### src/rtl/hardwired_control_unit.sv
// hardwired_control_unit
// Hardwired control sequencer for the CPU datapath. Steps T0..T7 per
// instruction, decoding the IR opcode fed back from the datapath, and drives
// the datapath's single-bit control strobes as a Moore decode of the current
// step qualified by the opcode (and by con_ff in the branch-taken step).
module hardwired_control_unit #(
  parameter int unsigned     OP_W    = 5,
  parameter logic [OP_W-1:0] HALT_OP = 5'b11010
) (
  input  logic            clk,
  input  logic            clr,
  input  logic [OP_W-1:0] opcode,
  input  logic            con_ff,
  input  logic            stop,
  output logic            PCout,
  output logic            PCin,
  output logic            IncPC,
  output logic            MARin,
  output logic            MDRin,
  output logic            MDRout,
  output logic            Read,
  output logic            Write,
  output logic            IRin,
  output logic            Yin,
  output logic            ZHighIn,
  output logic            ZLowIn,
  output logic            ZLowout,
  output logic            Gra,
  output logic            Grb,
  output logic            Grc,
  output logic            R_in,
  output logic            R_out,
  output logic            BAout,
  output logic            Cout,
  output logic            CONin,
  output logic            HIout,
  output logic            LOout,
  output logic            InPortout,
  output logic            OutPortin,
  output logic            run,
  output logic            illegal_op
);

  // Sequencer states.
  localparam logic [3:0] S_RST    = 4'd0;
  localparam logic [3:0] S_T0     = 4'd1;
  localparam logic [3:0] S_T1     = 4'd2;
  localparam logic [3:0] S_T2     = 4'd3;
  localparam logic [3:0] S_T3     = 4'd4;
  localparam logic [3:0] S_T4     = 4'd5;
  localparam logic [3:0] S_T5     = 4'd6;
  localparam logic [3:0] S_T6     = 4'd7;
  localparam logic [3:0] S_T7     = 4'd8;
  localparam logic [3:0] S_PAUSE  = 4'd9;
  localparam logic [3:0] S_HALTED = 4'd10;

  // Supported opcodes (halt comes from HALT_OP).
  localparam logic [OP_W-1:0] OP_LD   = OP_W'(5'b00000);
  localparam logic [OP_W-1:0] OP_LDI  = OP_W'(5'b00001);
  localparam logic [OP_W-1:0] OP_ST   = OP_W'(5'b00010);
  localparam logic [OP_W-1:0] OP_ADD  = OP_W'(5'b00011);
  localparam logic [OP_W-1:0] OP_SUB  = OP_W'(5'b00100);
  localparam logic [OP_W-1:0] OP_AND  = OP_W'(5'b01001);
  localparam logic [OP_W-1:0] OP_OR   = OP_W'(5'b01010);
  localparam logic [OP_W-1:0] OP_ADDI = OP_W'(5'b01011);
  localparam logic [OP_W-1:0] OP_ANDI = OP_W'(5'b01100);
  localparam logic [OP_W-1:0] OP_ORI  = OP_W'(5'b01101);
  localparam logic [OP_W-1:0] OP_BR   = OP_W'(5'b10010);
  localparam logic [OP_W-1:0] OP_JR   = OP_W'(5'b10011);
  localparam logic [OP_W-1:0] OP_IN   = OP_W'(5'b10101);
  localparam logic [OP_W-1:0] OP_OUT  = OP_W'(5'b10110);
  localparam logic [OP_W-1:0] OP_MFHI = OP_W'(5'b10111);
  localparam logic [OP_W-1:0] OP_MFLO = OP_W'(5'b11000);
  localparam logic [OP_W-1:0] OP_NOP  = OP_W'(5'b11001);

  logic [3:0] state_q, state_d;
  logic       instr_end;

  logic op_ld, op_st, op_ldi, op_alu, op_alui, op_br;
  logic op_jr, op_in, op_out, op_mfhi, op_mflo;
  logic op_single, op_nop, op_halt, op_legal;

  // Classify the opcode into the instruction families that share step tables.
  always_comb begin
    op_ld     = (opcode == OP_LD);
    op_st     = (opcode == OP_ST);
    op_ldi    = (opcode == OP_LDI);
    op_alu    = (opcode == OP_ADD) || (opcode == OP_SUB) ||
                (opcode == OP_AND) || (opcode == OP_OR);
    op_alui   = (opcode == OP_ADDI) || (opcode == OP_ANDI) || (opcode == OP_ORI);
    op_br     = (opcode == OP_BR);
    op_jr     = (opcode == OP_JR);
    op_in     = (opcode == OP_IN);
    op_out    = (opcode == OP_OUT);
    op_mfhi   = (opcode == OP_MFHI);
    op_mflo   = (opcode == OP_MFLO);
    op_single = op_jr || op_in || op_out || op_mfhi || op_mflo;
    op_nop    = (opcode == OP_NOP);
    op_halt   = (opcode == HALT_OP);
    op_legal  = op_ld || op_st || op_ldi || op_alu || op_alui || op_br ||
                op_single || op_nop || op_halt;
  end

  // Next-step selection; an ending instruction returns to T0 or parks in PAUSE.
  always_comb begin
    state_d   = state_q;
    instr_end = 1'b0;
    case (state_q)
      S_RST:    state_d = S_T0;
      S_T0:     state_d = S_T1;
      S_T1:     state_d = S_T2;
      S_T2: begin
        if (op_halt)               state_d   = S_HALTED;
        else if (op_nop || !op_legal) instr_end = 1'b1;
        else                       state_d   = S_T3;
      end
      S_T3: begin
        if (op_single) instr_end = 1'b1;
        else           state_d   = S_T4;
      end
      S_T4:     state_d = S_T5;
      S_T5: begin
        if (op_ldi || op_alu || op_alui) instr_end = 1'b1;
        else                             state_d   = S_T6;
      end
      S_T6: begin
        if (op_br) instr_end = 1'b1;
        else       state_d   = S_T7;
      end
      S_T7:     instr_end = 1'b1;
      S_PAUSE:  if (!stop) state_d = S_T0;
      S_HALTED: state_d = S_HALTED;
      default:  state_d = S_RST;
    endcase
    if (instr_end) state_d = stop ? S_PAUSE : S_T0;
  end

  // Step register with synchronous clear; clr aborts any instruction in flight.
  always_ff @(posedge clk) begin
    // NOTE: sequential state uses non-blocking (<=) so every flop samples pre-edge values.
    if (clr) state_q <= S_RST;
    else     state_q <= state_d;
  end

  // Strobe decode from current step, qualified by opcode family and con_ff.
  always_comb begin
    // NOTE: every output gets a default first so no path leaves it unassigned (no latch).
    PCout = 1'b0; PCin = 1'b0; IncPC = 1'b0;
    MARin = 1'b0; MDRin = 1'b0; MDRout = 1'b0; Read = 1'b0; Write = 1'b0;
    IRin = 1'b0; Yin = 1'b0; ZHighIn = 1'b0; ZLowIn = 1'b0; ZLowout = 1'b0;
    Gra = 1'b0; Grb = 1'b0; Grc = 1'b0; R_in = 1'b0; R_out = 1'b0; BAout = 1'b0;
    Cout = 1'b0; CONin = 1'b0; HIout = 1'b0; LOout = 1'b0;
    InPortout = 1'b0; OutPortin = 1'b0;
    run        = (state_q >= S_T0) && (state_q <= S_T7);
    illegal_op = (state_q == S_T2) && !op_legal;
    case (state_q)
      S_T0: begin PCout = 1'b1; MARin = 1'b1; end
      S_T1: begin Read = 1'b1; MDRin = 1'b1; end
      S_T2: begin MDRout = 1'b1; IRin = 1'b1; PCin = 1'b1; IncPC = 1'b1; end
      S_T3: begin
        if (op_ld || op_st || op_ldi) begin
          Grb = 1'b1; BAout = 1'b1; Yin = 1'b1;
        end else if (op_alu || op_alui) begin
          Grb = 1'b1; R_out = 1'b1; Yin = 1'b1;
        end else if (op_br) begin
          Gra = 1'b1; R_out = 1'b1; CONin = 1'b1;
        end else if (op_jr) begin
          Gra = 1'b1; R_out = 1'b1; PCin = 1'b1;
        end else if (op_in) begin
          InPortout = 1'b1; Gra = 1'b1; R_in = 1'b1;
        end else if (op_out) begin
          Gra = 1'b1; R_out = 1'b1; OutPortin = 1'b1;
        end else if (op_mfhi) begin
          HIout = 1'b1; Gra = 1'b1; R_in = 1'b1;
        end else if (op_mflo) begin
          LOout = 1'b1; Gra = 1'b1; R_in = 1'b1;
        end
      end
      S_T4: begin
        if (op_ld || op_st || op_ldi || op_alui) begin
          Cout = 1'b1; ZHighIn = 1'b1; ZLowIn = 1'b1;
        end else if (op_alu) begin
          Grc = 1'b1; R_out = 1'b1; ZHighIn = 1'b1; ZLowIn = 1'b1;
        end else if (op_br) begin
          PCout = 1'b1; Yin = 1'b1;
        end
      end
      S_T5: begin
        if (op_ld || op_st) begin
          ZLowout = 1'b1; MARin = 1'b1;
        end else if (op_ldi || op_alu || op_alui) begin
          ZLowout = 1'b1; Gra = 1'b1; R_in = 1'b1;
        end else if (op_br) begin
          Cout = 1'b1; ZHighIn = 1'b1; ZLowIn = 1'b1;
        end
      end
      S_T6: begin
        if (op_ld) begin
          Read = 1'b1; MDRin = 1'b1;
        end else if (op_st) begin
          Gra = 1'b1; R_out = 1'b1; MDRin = 1'b1;
        end else if (op_br && con_ff) begin
          ZLowout = 1'b1; PCin = 1'b1;
        end
      end
      S_T7: begin
        if (op_ld) begin
          MDRout = 1'b1; Gra = 1'b1; R_in = 1'b1;
        end else if (op_st) begin
          Write = 1'b1;
        end
      end
      default: ;
    endcase
  end

endmodule

### config.mk
export PLATFORM = ihp-sg13g2
export DESIGN_NAME = hardwired_control_unit
export DESIGN_NICKNAME = d
export VERILOG_FILES = /design/src/rtl/hardwired_control_unit.sv
export SDC_FILE = /design/constraint.sdc
export NUM_CORES = 1
export LEC_CHECK = 0
export ABC_AREA = 1
export CAP_MARGIN = 20
export CORE_AREA = 20 20 83 86
export DETAILED_ROUTE_END_ITERATION = 8
export DIE_AREA = 0 0 103 106
export DONT_BUFFER_PORTS = 1
export GPL_ROUTABILITY_DRIVEN = 0
export PLACE_DENSITY = 0.64
export SLEW_MARGIN = 25
export SYNTH_ARGS = -nofsm -noshare
export SYNTH_HDL_FRONTEND = slang
export SYNTH_SLANG_ARGS = --single-unit
export TNS_END_PERCENT = 100
### constraint.sdc
create_clock -name clk -period 4.9 [get_ports clk]
set_clock_uncertainty 0.05 [all_clocks]
set_input_delay 1.47 -clock clk [delete_from_list [all_inputs] [get_ports clk]]
set_output_delay 1.47 -clock clk [all_outputs]
set_load 0.02 [all_outputs]
==> results of run 1 <==
[power breakdown]
| group | total [mW] | internal [mW] | switching [mW] |
|---|---|---|---|
| logic | 0.0390 | 0.0111 | 0.0278 |
| clock network | 0.0198 | 0.0119 | 0.00779 |
| registers | 0.0510 | 0.0480 | 0.00302 |
[layout by cell type, fill, tap and decap left out]
cell type and count:
nand2_1 31, o21ai_1 7, nor2_1 21, inv_4 1, and2_1 3, xnor2_1 1
buf_2 3, inv_2 4, nand4_1 1, nand2_2 9, nand3b_1 1, a21oi_1 5
a22oi_1 2, nor2_2 10, a21oi_2 1, nor4_1 2, tiehi 4, nand3_1 17
dfrbpq_1 4, nor3_1 6, nor2b_1 3, inv_1 22, nor2b_2 1
[metal layers]
layer	part of all wire [%]	global-route usage (%)	up-vias
Metal5	0	0	-
Metal4	2.3	0	0
Metal3	49	7.60	22
Metal2	49	12.2	438
Metal1	-	-	492
[critical path, delay by kind of cell]
family | cells | cell delay [ns]
xor+xnor | 1 | 0.09
buf+inv | 1 | 0.09
simple gates | 5 | 0.63
[cell families (layout without fill, tap and decap cells)]
kind of cell,Yosys count,count (layout)
flops,4,4
compound gates,15,15
buf+inv,31,30
xor+xnor,1,1
simple gates,105,105
other cells,1,4
[through the flow]
stage	worst slack (ns)	hold slack [ns]	util (%)	instance area, um^2
after detailed placement	1.10	0.394	38.4	1450
after global routing	1.03	0.451	39.1	1480
after global placement	1.11	0.387	38.4	1450
after floorplan	1.05	0.353	-	1510
after CTS	1.10	0.404	39.1	1480
final	1.10	0.406	39.1	1480
[worst min-delay path by stage]
stage | start | end | slack (ns) | depth (start not counted)
floorplan | state_q[3] | state_q[0] | 0.35 | 3
global placement | state_q[3] | state_q[0] | 0.39 | 3
detailed placement | state_q[3] | state_q[0] | 0.39 | 3
CTS | state_q[3] | state_q[0] | 0.40 | 3
global route | state_q[3] | state_q[0] | 0.45 | 3
finish | state_q[3] | state_q[0] | 0.41 | 3
[final cells by class]
| class | count | area share [%] |
|---|---|---|
| inverter | 27 | 10.8 |
| tie | 4 | 1.97 |
| sequential | 4 | 13.3 |
| multi-input combinational | 121 | 72.1 |
| clock buffer | 3 | 1.84 |
==> flow_summary.yaml, run 1 <==
floorplanning:
  dieHeight_um: 106
  core_area_mm2: 0.00377
  io_pins: 36
  rows: 16
  die-area_mm2: 0.0109
  start_util_pct: 39.5
  die_x_um: 103
  taps: 0
sta:
  max_freq_mhz: 263
  worst_pin_slew_ns: 0.447
  slew_viol_final: 0
  setup_viol: 0
  relSlewSlack_pct: 82.2
  hold_viol_final: 0
  min_period_ns: 3.80
  rsz0062_at_grt: "no"
  fin_crit_sh_pct: 77.6
  drv_fanout: 0
  tns_ns: 0
power:
  irDropWorstVdd_uv: 900
  power-per-cell-area_mw_per_mm2: 74.4
  power_uw: 110
  total_leakage_power_nw: 146
clock_network:
  clock-sinks: 4
  insertion_delay_ns: 0.13
  htree_levels: 1
  clk_path_buf_depth: 2
  postCtsHoldBufs: 0
  post_cts_resized: 0
  cts_buffers: 3
  root_buffer: "buf_2"
  postCtsSetupBuffers: 0
  cts.clk_slew.worst_paths_ns: 0.03
  cts_tree: "built"
synthesis:
  synth_top_area_cell: "nand2_1"
  synth-compound-area-share_pct: 9.74
  synth_mux_area_share_pct: 0
  synth_cell_types: 24
  netlist_top_cells_count: "31 x nand2_1, 22 x inv_1, 21 x nor2_1, 17 x nand3_1, 10 x nor2_2"
  synth_top_area_share_pct: 15.1
  syn_area_mm2: 0.00149
  ys_ff_latch: 4
  synth_comb_area_leader: "simple AND/OR/NAND/NOR gates"
  yosys_warnings: 1
  synthCells: 157
  synthXorXnorAreaFrac_pct: 0.974
  avgSynthCellArea_um2: 9.49
  yosysMostFrequentCell: "nand2_1"
  ys.flop_type: "dfrbpq_1"
  yosysSeqAreaShare_pct: 13.2
  synthTopCellsByArea: "nand2_1 15%, dfrbpq_1 13%, nand3_1 10%, nor2_1 10%, inv_1 8.0%"
  yosys.area_share.simple_pct: 60.8
critical_path:
  r2r-start: "state_q[1]"
  worstSetupPathType: "in -> out"
  cp_max_fo: 6
  slowest_stage: "nor2b_1"
  reg2regPathDepth: 12
  r2r-end: "state_q[3]"
  endpoint: "ZLowIn"
  crit_top_cell: "nor2_2"
  path_cells: "nor2_2, nor2_2, xnor2_1, nand2_2, nor2b_1, inv_1, nand2_1"
  startpoint: "opcode[2]"
  critPathLaunchType: "input port"
  cp.arrival_ns: 2.28
  worstSetupEndpointType: "primary output"
  required_ns: 3.38
  crit_path_max_incr_delay_ns: 0.22
  rrSetupSlack_ns: 3.48
grt:
  grt_max_degree: 10
  antenna_found_initial: 0
  overflow: 0
  grt_pass1_vias: 985
  grt_pass1_wl_um: 5920
  track_usage_pct: 4.79
final_layout:
  largest_reg_flops: 4
  diodes: 0
  syn2layout_area_growth_pct: -0.853
  reg_top3: "state_q (4)"
  regMostFlops: "state_q"
  n_fill_cell: 266
  drive_above_1_share_pct: 18.2
  seq_area_um2: 196
  multiInputGateArea_mm2: 0.00107
  stdcell_count: 159
  nets: 170
routing:
  wl_metal4_um: 84
  wire_per_inst_um: 23.1
  drcViolationCount: 0
  via_per_inst: 5.99
  drt_iter0_markers: 32
  dr.pass1.iters: 4
  drt-total-wl_um: 3670
  wl_metal2_um: 1800
  antenna_left: 0
  wl_metal3_um: 1790
  vias: 952
flow_run:
  max_cap_viol_count: 0
placed_design:
  dpl.cell_count: 156
  hpwl_um: 3250
  port_buffers: 0
worst_hold_path:
  hp-class: "reg -> reg"
run_status:
  status: "finished, final reports clean"
Note: power is estimated with default switching activity, not from simulation.
==> inputs of run 2 (changes only) <==
--- a/config.mk
+++ b/config.mk
@@ -5,14 +5,14 @@
 export SDC_FILE = /design/constraint.sdc
 export NUM_CORES = 1
 export LEC_CHECK = 0
-export ABC_AREA = 1
+export ABC_AREA = 0
 export CAP_MARGIN = 20
 export CORE_AREA = 20 20 83 86
 export DETAILED_ROUTE_END_ITERATION = 8
 export DIE_AREA = 0 0 103 106
 export DONT_BUFFER_PORTS = 1
 export GPL_ROUTABILITY_DRIVEN = 0
-export PLACE_DENSITY = 0.64
+export PLACE_DENSITY = 0.75
 export SLEW_MARGIN = 25
 export SYNTH_ARGS = -nofsm -noshare
 export SYNTH_HDL_FRONTEND = slang
==> constraint.sdc (replaced) <==
create_clock -name clk -period 3.58 [get_ports clk]
set_clock_uncertainty 0.05 [all_clocks]
set_input_delay 1.074 -clock clk [delete_from_list [all_inputs] [get_ports clk]]
set_output_delay 1.074 -clock clk [all_outputs]
set_load 0.02 [all_outputs]
==> run 2 against run 1 <==
Core utilization is 8.8 points higher. Sequential share of layout area is 2.4 points lower. Register-to-register slack worse by 1.5 ns. Global-route usage is 1.1 points higher. Critical path depth stayed put. Hold slack worse by 0.079 ns. Sequential power is 37% higher. Highest routed layer unchanged. Via count is 39% higher. Combinational power is 84% higher. Die area stayed put. Synthesized cell count is 18% higher.
==> flow_summary.yaml, run 2 <==
run_status:
  status: "finished, final reports clean"
power:
  p_comb_share_pct: 42.5
  switchingPower_uw: 61.7
  irDropWorstVdd_uv: 495
  power_frac_seq_pct: 41.5
  clkPwrFrac_pct: 16.1
  p_int_uw: 107
  total_leakage_power_nw: 124
  power_uw: 169
  power-per-cell-area_mw_per_mm2: 93.4
  p_sw_share_pct: 36.5
clock_network:
  root_buffer: "buf_2"
  postCtsSetupBuffers: 0
  cts.clk_slew.worst_paths_ns: 0.03
  htree_levels: 1
  insertion_delay_ns: 0.13
  post_cts_resized: 0
  clock-sinks: 4
  cts_tree: "built"
  cts_buffers: 3
  clk_path_buf_depth: 2
  postCtsHoldBufs: 0
sta:
  max_freq_mhz: 322
  hold_viol_final: 0
  drv_fanout: 0
  setup_viol: 0
  tns_ns: 0
  setup_ws_ns: 0.472
  fin_crit_sh_pct: 86.8
  slew_viol_final: 0
  rsz0062_at_grt: "no"
  relSlewSlack_pct: 85.2
  hold_slack_ns: 0.327
  worst_pin_slew_ns: 0.371
  min_period_ns: 3.11
synthesis:
  ys.flop_type: "dfrbpq_1"
  yosysSeqAreaShare_pct: 10.2
  synth_top_area_share_pct: 10.2
  synthCells: 186
  synth_top_area_cell: "dfrbpq_1"
  netlist_top_cells_count: "20 x o21ai_1, 18 x nor2_1, 17 x nand2_1, 16 x a21oi_1, 15 x nand2b_1"
  yosysMostFrequentCell: "o21ai_1"
  synthTopCellsByArea: "dfrbpq_1 10%, o21ai_1 9.5%, a21oi_1 7.6%, nand2b_1 7.1%, nor2_1 6.8%"
  yosys_warnings: 1
  ys_ff_latch: 4
  avgSynthCellArea_um2: 10.3
  syn_area_mm2: 0.00192
  synth_cell_types: 31
critical_path:
  cp.arrival_ns: 1.98
  required_ns: 2.46
  cp_max_fo: 17
  worstSetupEndpointType: "primary output"
  critPathLaunchType: "input port"
  worstSetupPathType: "in -> out"
floorplanning:
  rows: 16
  taps: 0
  core_area_mm2: 0.00377
  die-area_mm2: 0.0109
  dieHeight_um: 106
  die_x_um: 103
  start_util_pct: 50.9
  io_pins: 36
placed_design:
  preCtsSetupSlack_ns: 0.475
  port_buffers: 0
  hpwl_um: 3720
  place_area_mm2: 0.00178
routing:
  drt-total-wl_um: 4640
  antenna_left: 0
  dr.pass1.iters: 4
  vias: 1326
  drcViolationCount: 0
  drt_iter0_markers: 118
  via_per_inst: 7.41
  wire_per_inst_um: 25.9
worst_hold_path:
  hp-class: "reg -> reg"
final_layout:
  reg_top3: "state_q (4)"
  seq_area_um2: 196
  diodes: 0
  syn2layout_area_growth_pct: -5.77
  mostFrequentLayoutCells: "20 x o21ai_1, 18 x nor2_1, 17 x nand2_1"
  n_fill_cell: 255
  largest_reg_flops: 4
  final_common_cell: "o21ai_1"
  stdcell_area_mm2: 0.00181
  drive_above_1_share_pct: 3.35
  regMostFlops: "state_q"
  nets: 190
  multiInputGateArea_mm2: 0.00148
grt:
  grt_max_degree: 29
  antenna_found_initial: 0
  grt_pass1_wl_um: 7290
  grt_pass1_vias: 1162
  track_usage_pct: 5.92
  overflow: 0
flow_run:
  max_cap_viol_count: 0
-- run 2: per-layer routing --
layer   GRT usage [%]  wire length (um)  vias to the layer above
Metal5              0                 0                        -
Metal4              0               191                        0
Metal3           9.87              2470                       59
Metal2           14.5              1980                      640
Metal1              -                 -                      627
-- run 2: worst paths after layout --
path | endpoint | startpoint | slack [ns] | cells after the start
min reg2reg | state_q[2] | state_q[3] | 0.33 | 1
min | state_q[2] | state_q[3] | 0.33 | 1
max | Gra | opcode[0] | 0.47 | 7
max reg2reg | state_q[3] | state_q[3] | 1.97 | 7
-- run 2: cell families (layout without fill, tap and decap cells) --
group | count (synthesis) | in the layout | share of synthesized area [%]
AND/OR/NAND/NOR | 104 | 104 | 49.4
flip-flops | 4 | 4 | 10.2
AO/OA/AOI/OAI | 48 | 48 | 25.0
buffers and inverters | 26 | 16 | 12.5
XOR/XNOR | 2 | 2 | 1.51
multiplexers | 1 | 1 | 0.945
other | 1 | 4 | 0.378
-- run 2: worst max-delay path, stage by stage --
cell and delay (ns):
inv_1 0.09, nand4_1 0.27, nor2_1 0.10, buf_1 0.16, a21oi_1 0.08, o21ai_1 0.05, or2_1 0.15
-- run 2: cell type report --
cell class,instances,share of cell area [%]
flip-flops and latches,4,10.8
inverters,8,2.41
repair buffers,5,2.01
multi-input cells,155,81.6
clock buffers,3,1.50
tie cells,4,1.60
-- run 2: through the flow --
step	util [%]	std cells
2_1_floorplan	-	189
3_3_place_gp	47.2	176
3_5_place_dp	47.2	176
4_1_cts	47.9	179
6_report	47.9	179
5_1_grt	47.9	179
-- run 2: power groups by stage --
stage	sequential (mW)	clock [mW]	combinational [mW]
global placement	0.0704	0	0.0690
detailed placement	0.0704	0	0.0703
global route	0.0705	0.0316	0.0779
floorplan	0.0678	0	0.0720
CTS	0.0698	0.0282	0.0706
finish	0.0700	0.0272	0.0717
==> inputs of run 3 (changes only) <==
==> constraint.sdc (replaced) <==
create_clock -name clk -period 3.89 [get_ports clk]
set_clock_uncertainty 0.05 [all_clocks]
set_input_delay 1.167 -clock clk [delete_from_list [all_inputs] [get_ports clk]]
set_output_delay 1.167 -clock clk [all_outputs]
set_load 0.02 [all_outputs]
==> run 3 against run 2 <==
Core utilization grew 0.19 points. Via count shrank 3.2%. Final cell count grew 0.56%. First-iteration DRC count grew 82%. Flip-flop and latch count is the same. Hold slack lost 0.029 ns. Register-to-register slack gained 0.36 ns. Global-route usage is essentially flat. Final area grew 0.40%. Power shrank 8.0%.
==> flow_summary.yaml, run 3 (same netlist as run 2, synthesis figures left out) <==
final_layout:
  nets: 191
  drive_above_1_share_pct: 3.33
  reg_top3: "state_q (4)"
  mostFrequentLayoutCells: "20 x o21ai_1, 18 x nor2_1, 17 x nand2_1"
  multiInputGateArea_mm2: 0.00148
  largest_reg_flops: 4
  n_fill_cell: 243
  seq_area_um2: 196
  diodes: 0
  final_common_cell: "o21ai_1"
  regMostFlops: "state_q"
  syn2layout_area_growth_pct: -5.39
critical_path:
  worstSetupEndpointType: "primary output"
  slowest_stage: "nor2_1"
  critPathLaunchType: "input port"
  required_ns: 2.67
  rrSetupSlack_ns: 2.33
  crit_top_cell: "nor2_1"
  r2r-start: "state_q[2]"
  startpoint: "opcode[2]"
  cp.arrival_ns: 2.09
  crit_path_max_incr_delay_ns: 0.29
  worstSetupPathType: "in -> out"
  cp_max_fo: 22
  path_cells: "nor2_1, nand4_1, nor2_1, a21oi_1, o21ai_1, or2_1"
routing:
  drcViolationCount: 0
  drt-total-wl_um: 4680
  antenna_left: 0
  via_per_inst: 7.13
  wire_per_inst_um: 26.0
  drt_iter0_markers: 215
  dr.pass1.iters: 4
  vias: 1283
floorplanning:
  core_area_mm2: 0.00377
  die-area_mm2: 0.0109
  die_x_um: 103
  start_util_pct: 50.9
  dieHeight_um: 106
  taps: 0
  io_pins: 36
  rows: 16
sta:
  rsz0062_at_grt: "no"
  tns_ns: 0
  relSlewSlack_pct: 87.0
  hold_viol_final: 0
  fin_crit_sh_pct: 85.1
  worst_pin_slew_ns: 0.327
  slew_viol_final: 0
  max_freq_mhz: 302
  min_period_ns: 3.31
  hold_slack_ns: 0.298
  setup_viol: 0
  drv_fanout: 0
grt:
  grt_pass1_wl_um: 7270
  overflow: 0
  grt_max_degree: 29
  track_usage_pct: 5.96
  grt_pass1_vias: 1172
  antenna_found_initial: 0
power:
  irDropWorstVdd_uv: 520
  power-per-cell-area_mw_per_mm2: 85.6
  total_leakage_power_nw: 125
clock_network:
  insertion_delay_ns: 0.14
  clock-sinks: 4
  cts_buffers: 3
  htree_levels: 1
  cts_tree: "built"
  root_buffer: "buf_2"
  post_cts_resized: 0
  clk_path_buf_depth: 2
  cts.clk_slew.worst_paths_ns: 0.03
  postCtsHoldBufs: 0
  postCtsSetupBuffers: 0
run_status:
  status: "finished, final reports clean"
worst_hold_path:
  min_from: "state_q[3]"
  hp-class: "reg -> reg"
flow_run:
  max_cap_viol_count: 0
placed_design:
  hpwl_um: 3850
  port_buffers: 0
run 3: cell count changes in the layout (fill, tap and decap cells not counted):
cell / previous run / this run
buf_1: 5 / 6
run 3: final timing paths:
kind	cells past startpoint	to
worst max register to register	8	state_q[2]
worst max-delay path	6	Gra
worst min-delay path	1	state_q[2]
worst min register to register	1	state_q[2]
run 3: metal layers:
metal / track usage (%) / vias up / routed length, um
Metal3: 10.0 / 72 / 2340
Metal4: 0 / 0 / 299
Metal5: 0 / - / 0
Metal1: - / 630 / -
Metal2: 14.5 / 581 / 2040
run 3: per-stage QoR:
step / util [%] / cells / power [mW] / area [um^2] / worst slack (ns)
floorplan: - / 189 / 0.129 / 1940 / 0.476
global placement: 47.4 / 177 / 0.129 / 1790 / 0.591
detailed placement: 47.4 / 177 / 0.130 / 1790 / 0.576
CTS: 48.1 / 180 / 0.156 / 1820 / 0.574
global route: 48.1 / 180 / 0.166 / 1820 / 0.438
finish: 48.1 / 180 / 0.155 / 1820 / 0.580
run 3: worst max-delay path, delay by kind of cell:
family / cells / cell delay (ns)
simple gates: 4 / 0.75
compound gates: 2 / 0.18
run 3: layout make-up:
type                            count  area share [%]
Multi-Input combinational cell    155            81.3
Sequential cell                     4            10.8
Timing Repair Buffer                6            2.40
Inverter                            8            2.40
Tie cell                            4            1.60
Clock buffer                        3            1.50
run 3: power by group:
| part | switching (mW) | internal, mW |
|---|---|---|
| sequential | 0.00382 | 0.0606 |
| combinational | 0.0424 | 0.0232 |
| clock | 0.0102 | 0.0150 |
| total | 0.0565 | 0.0989 |
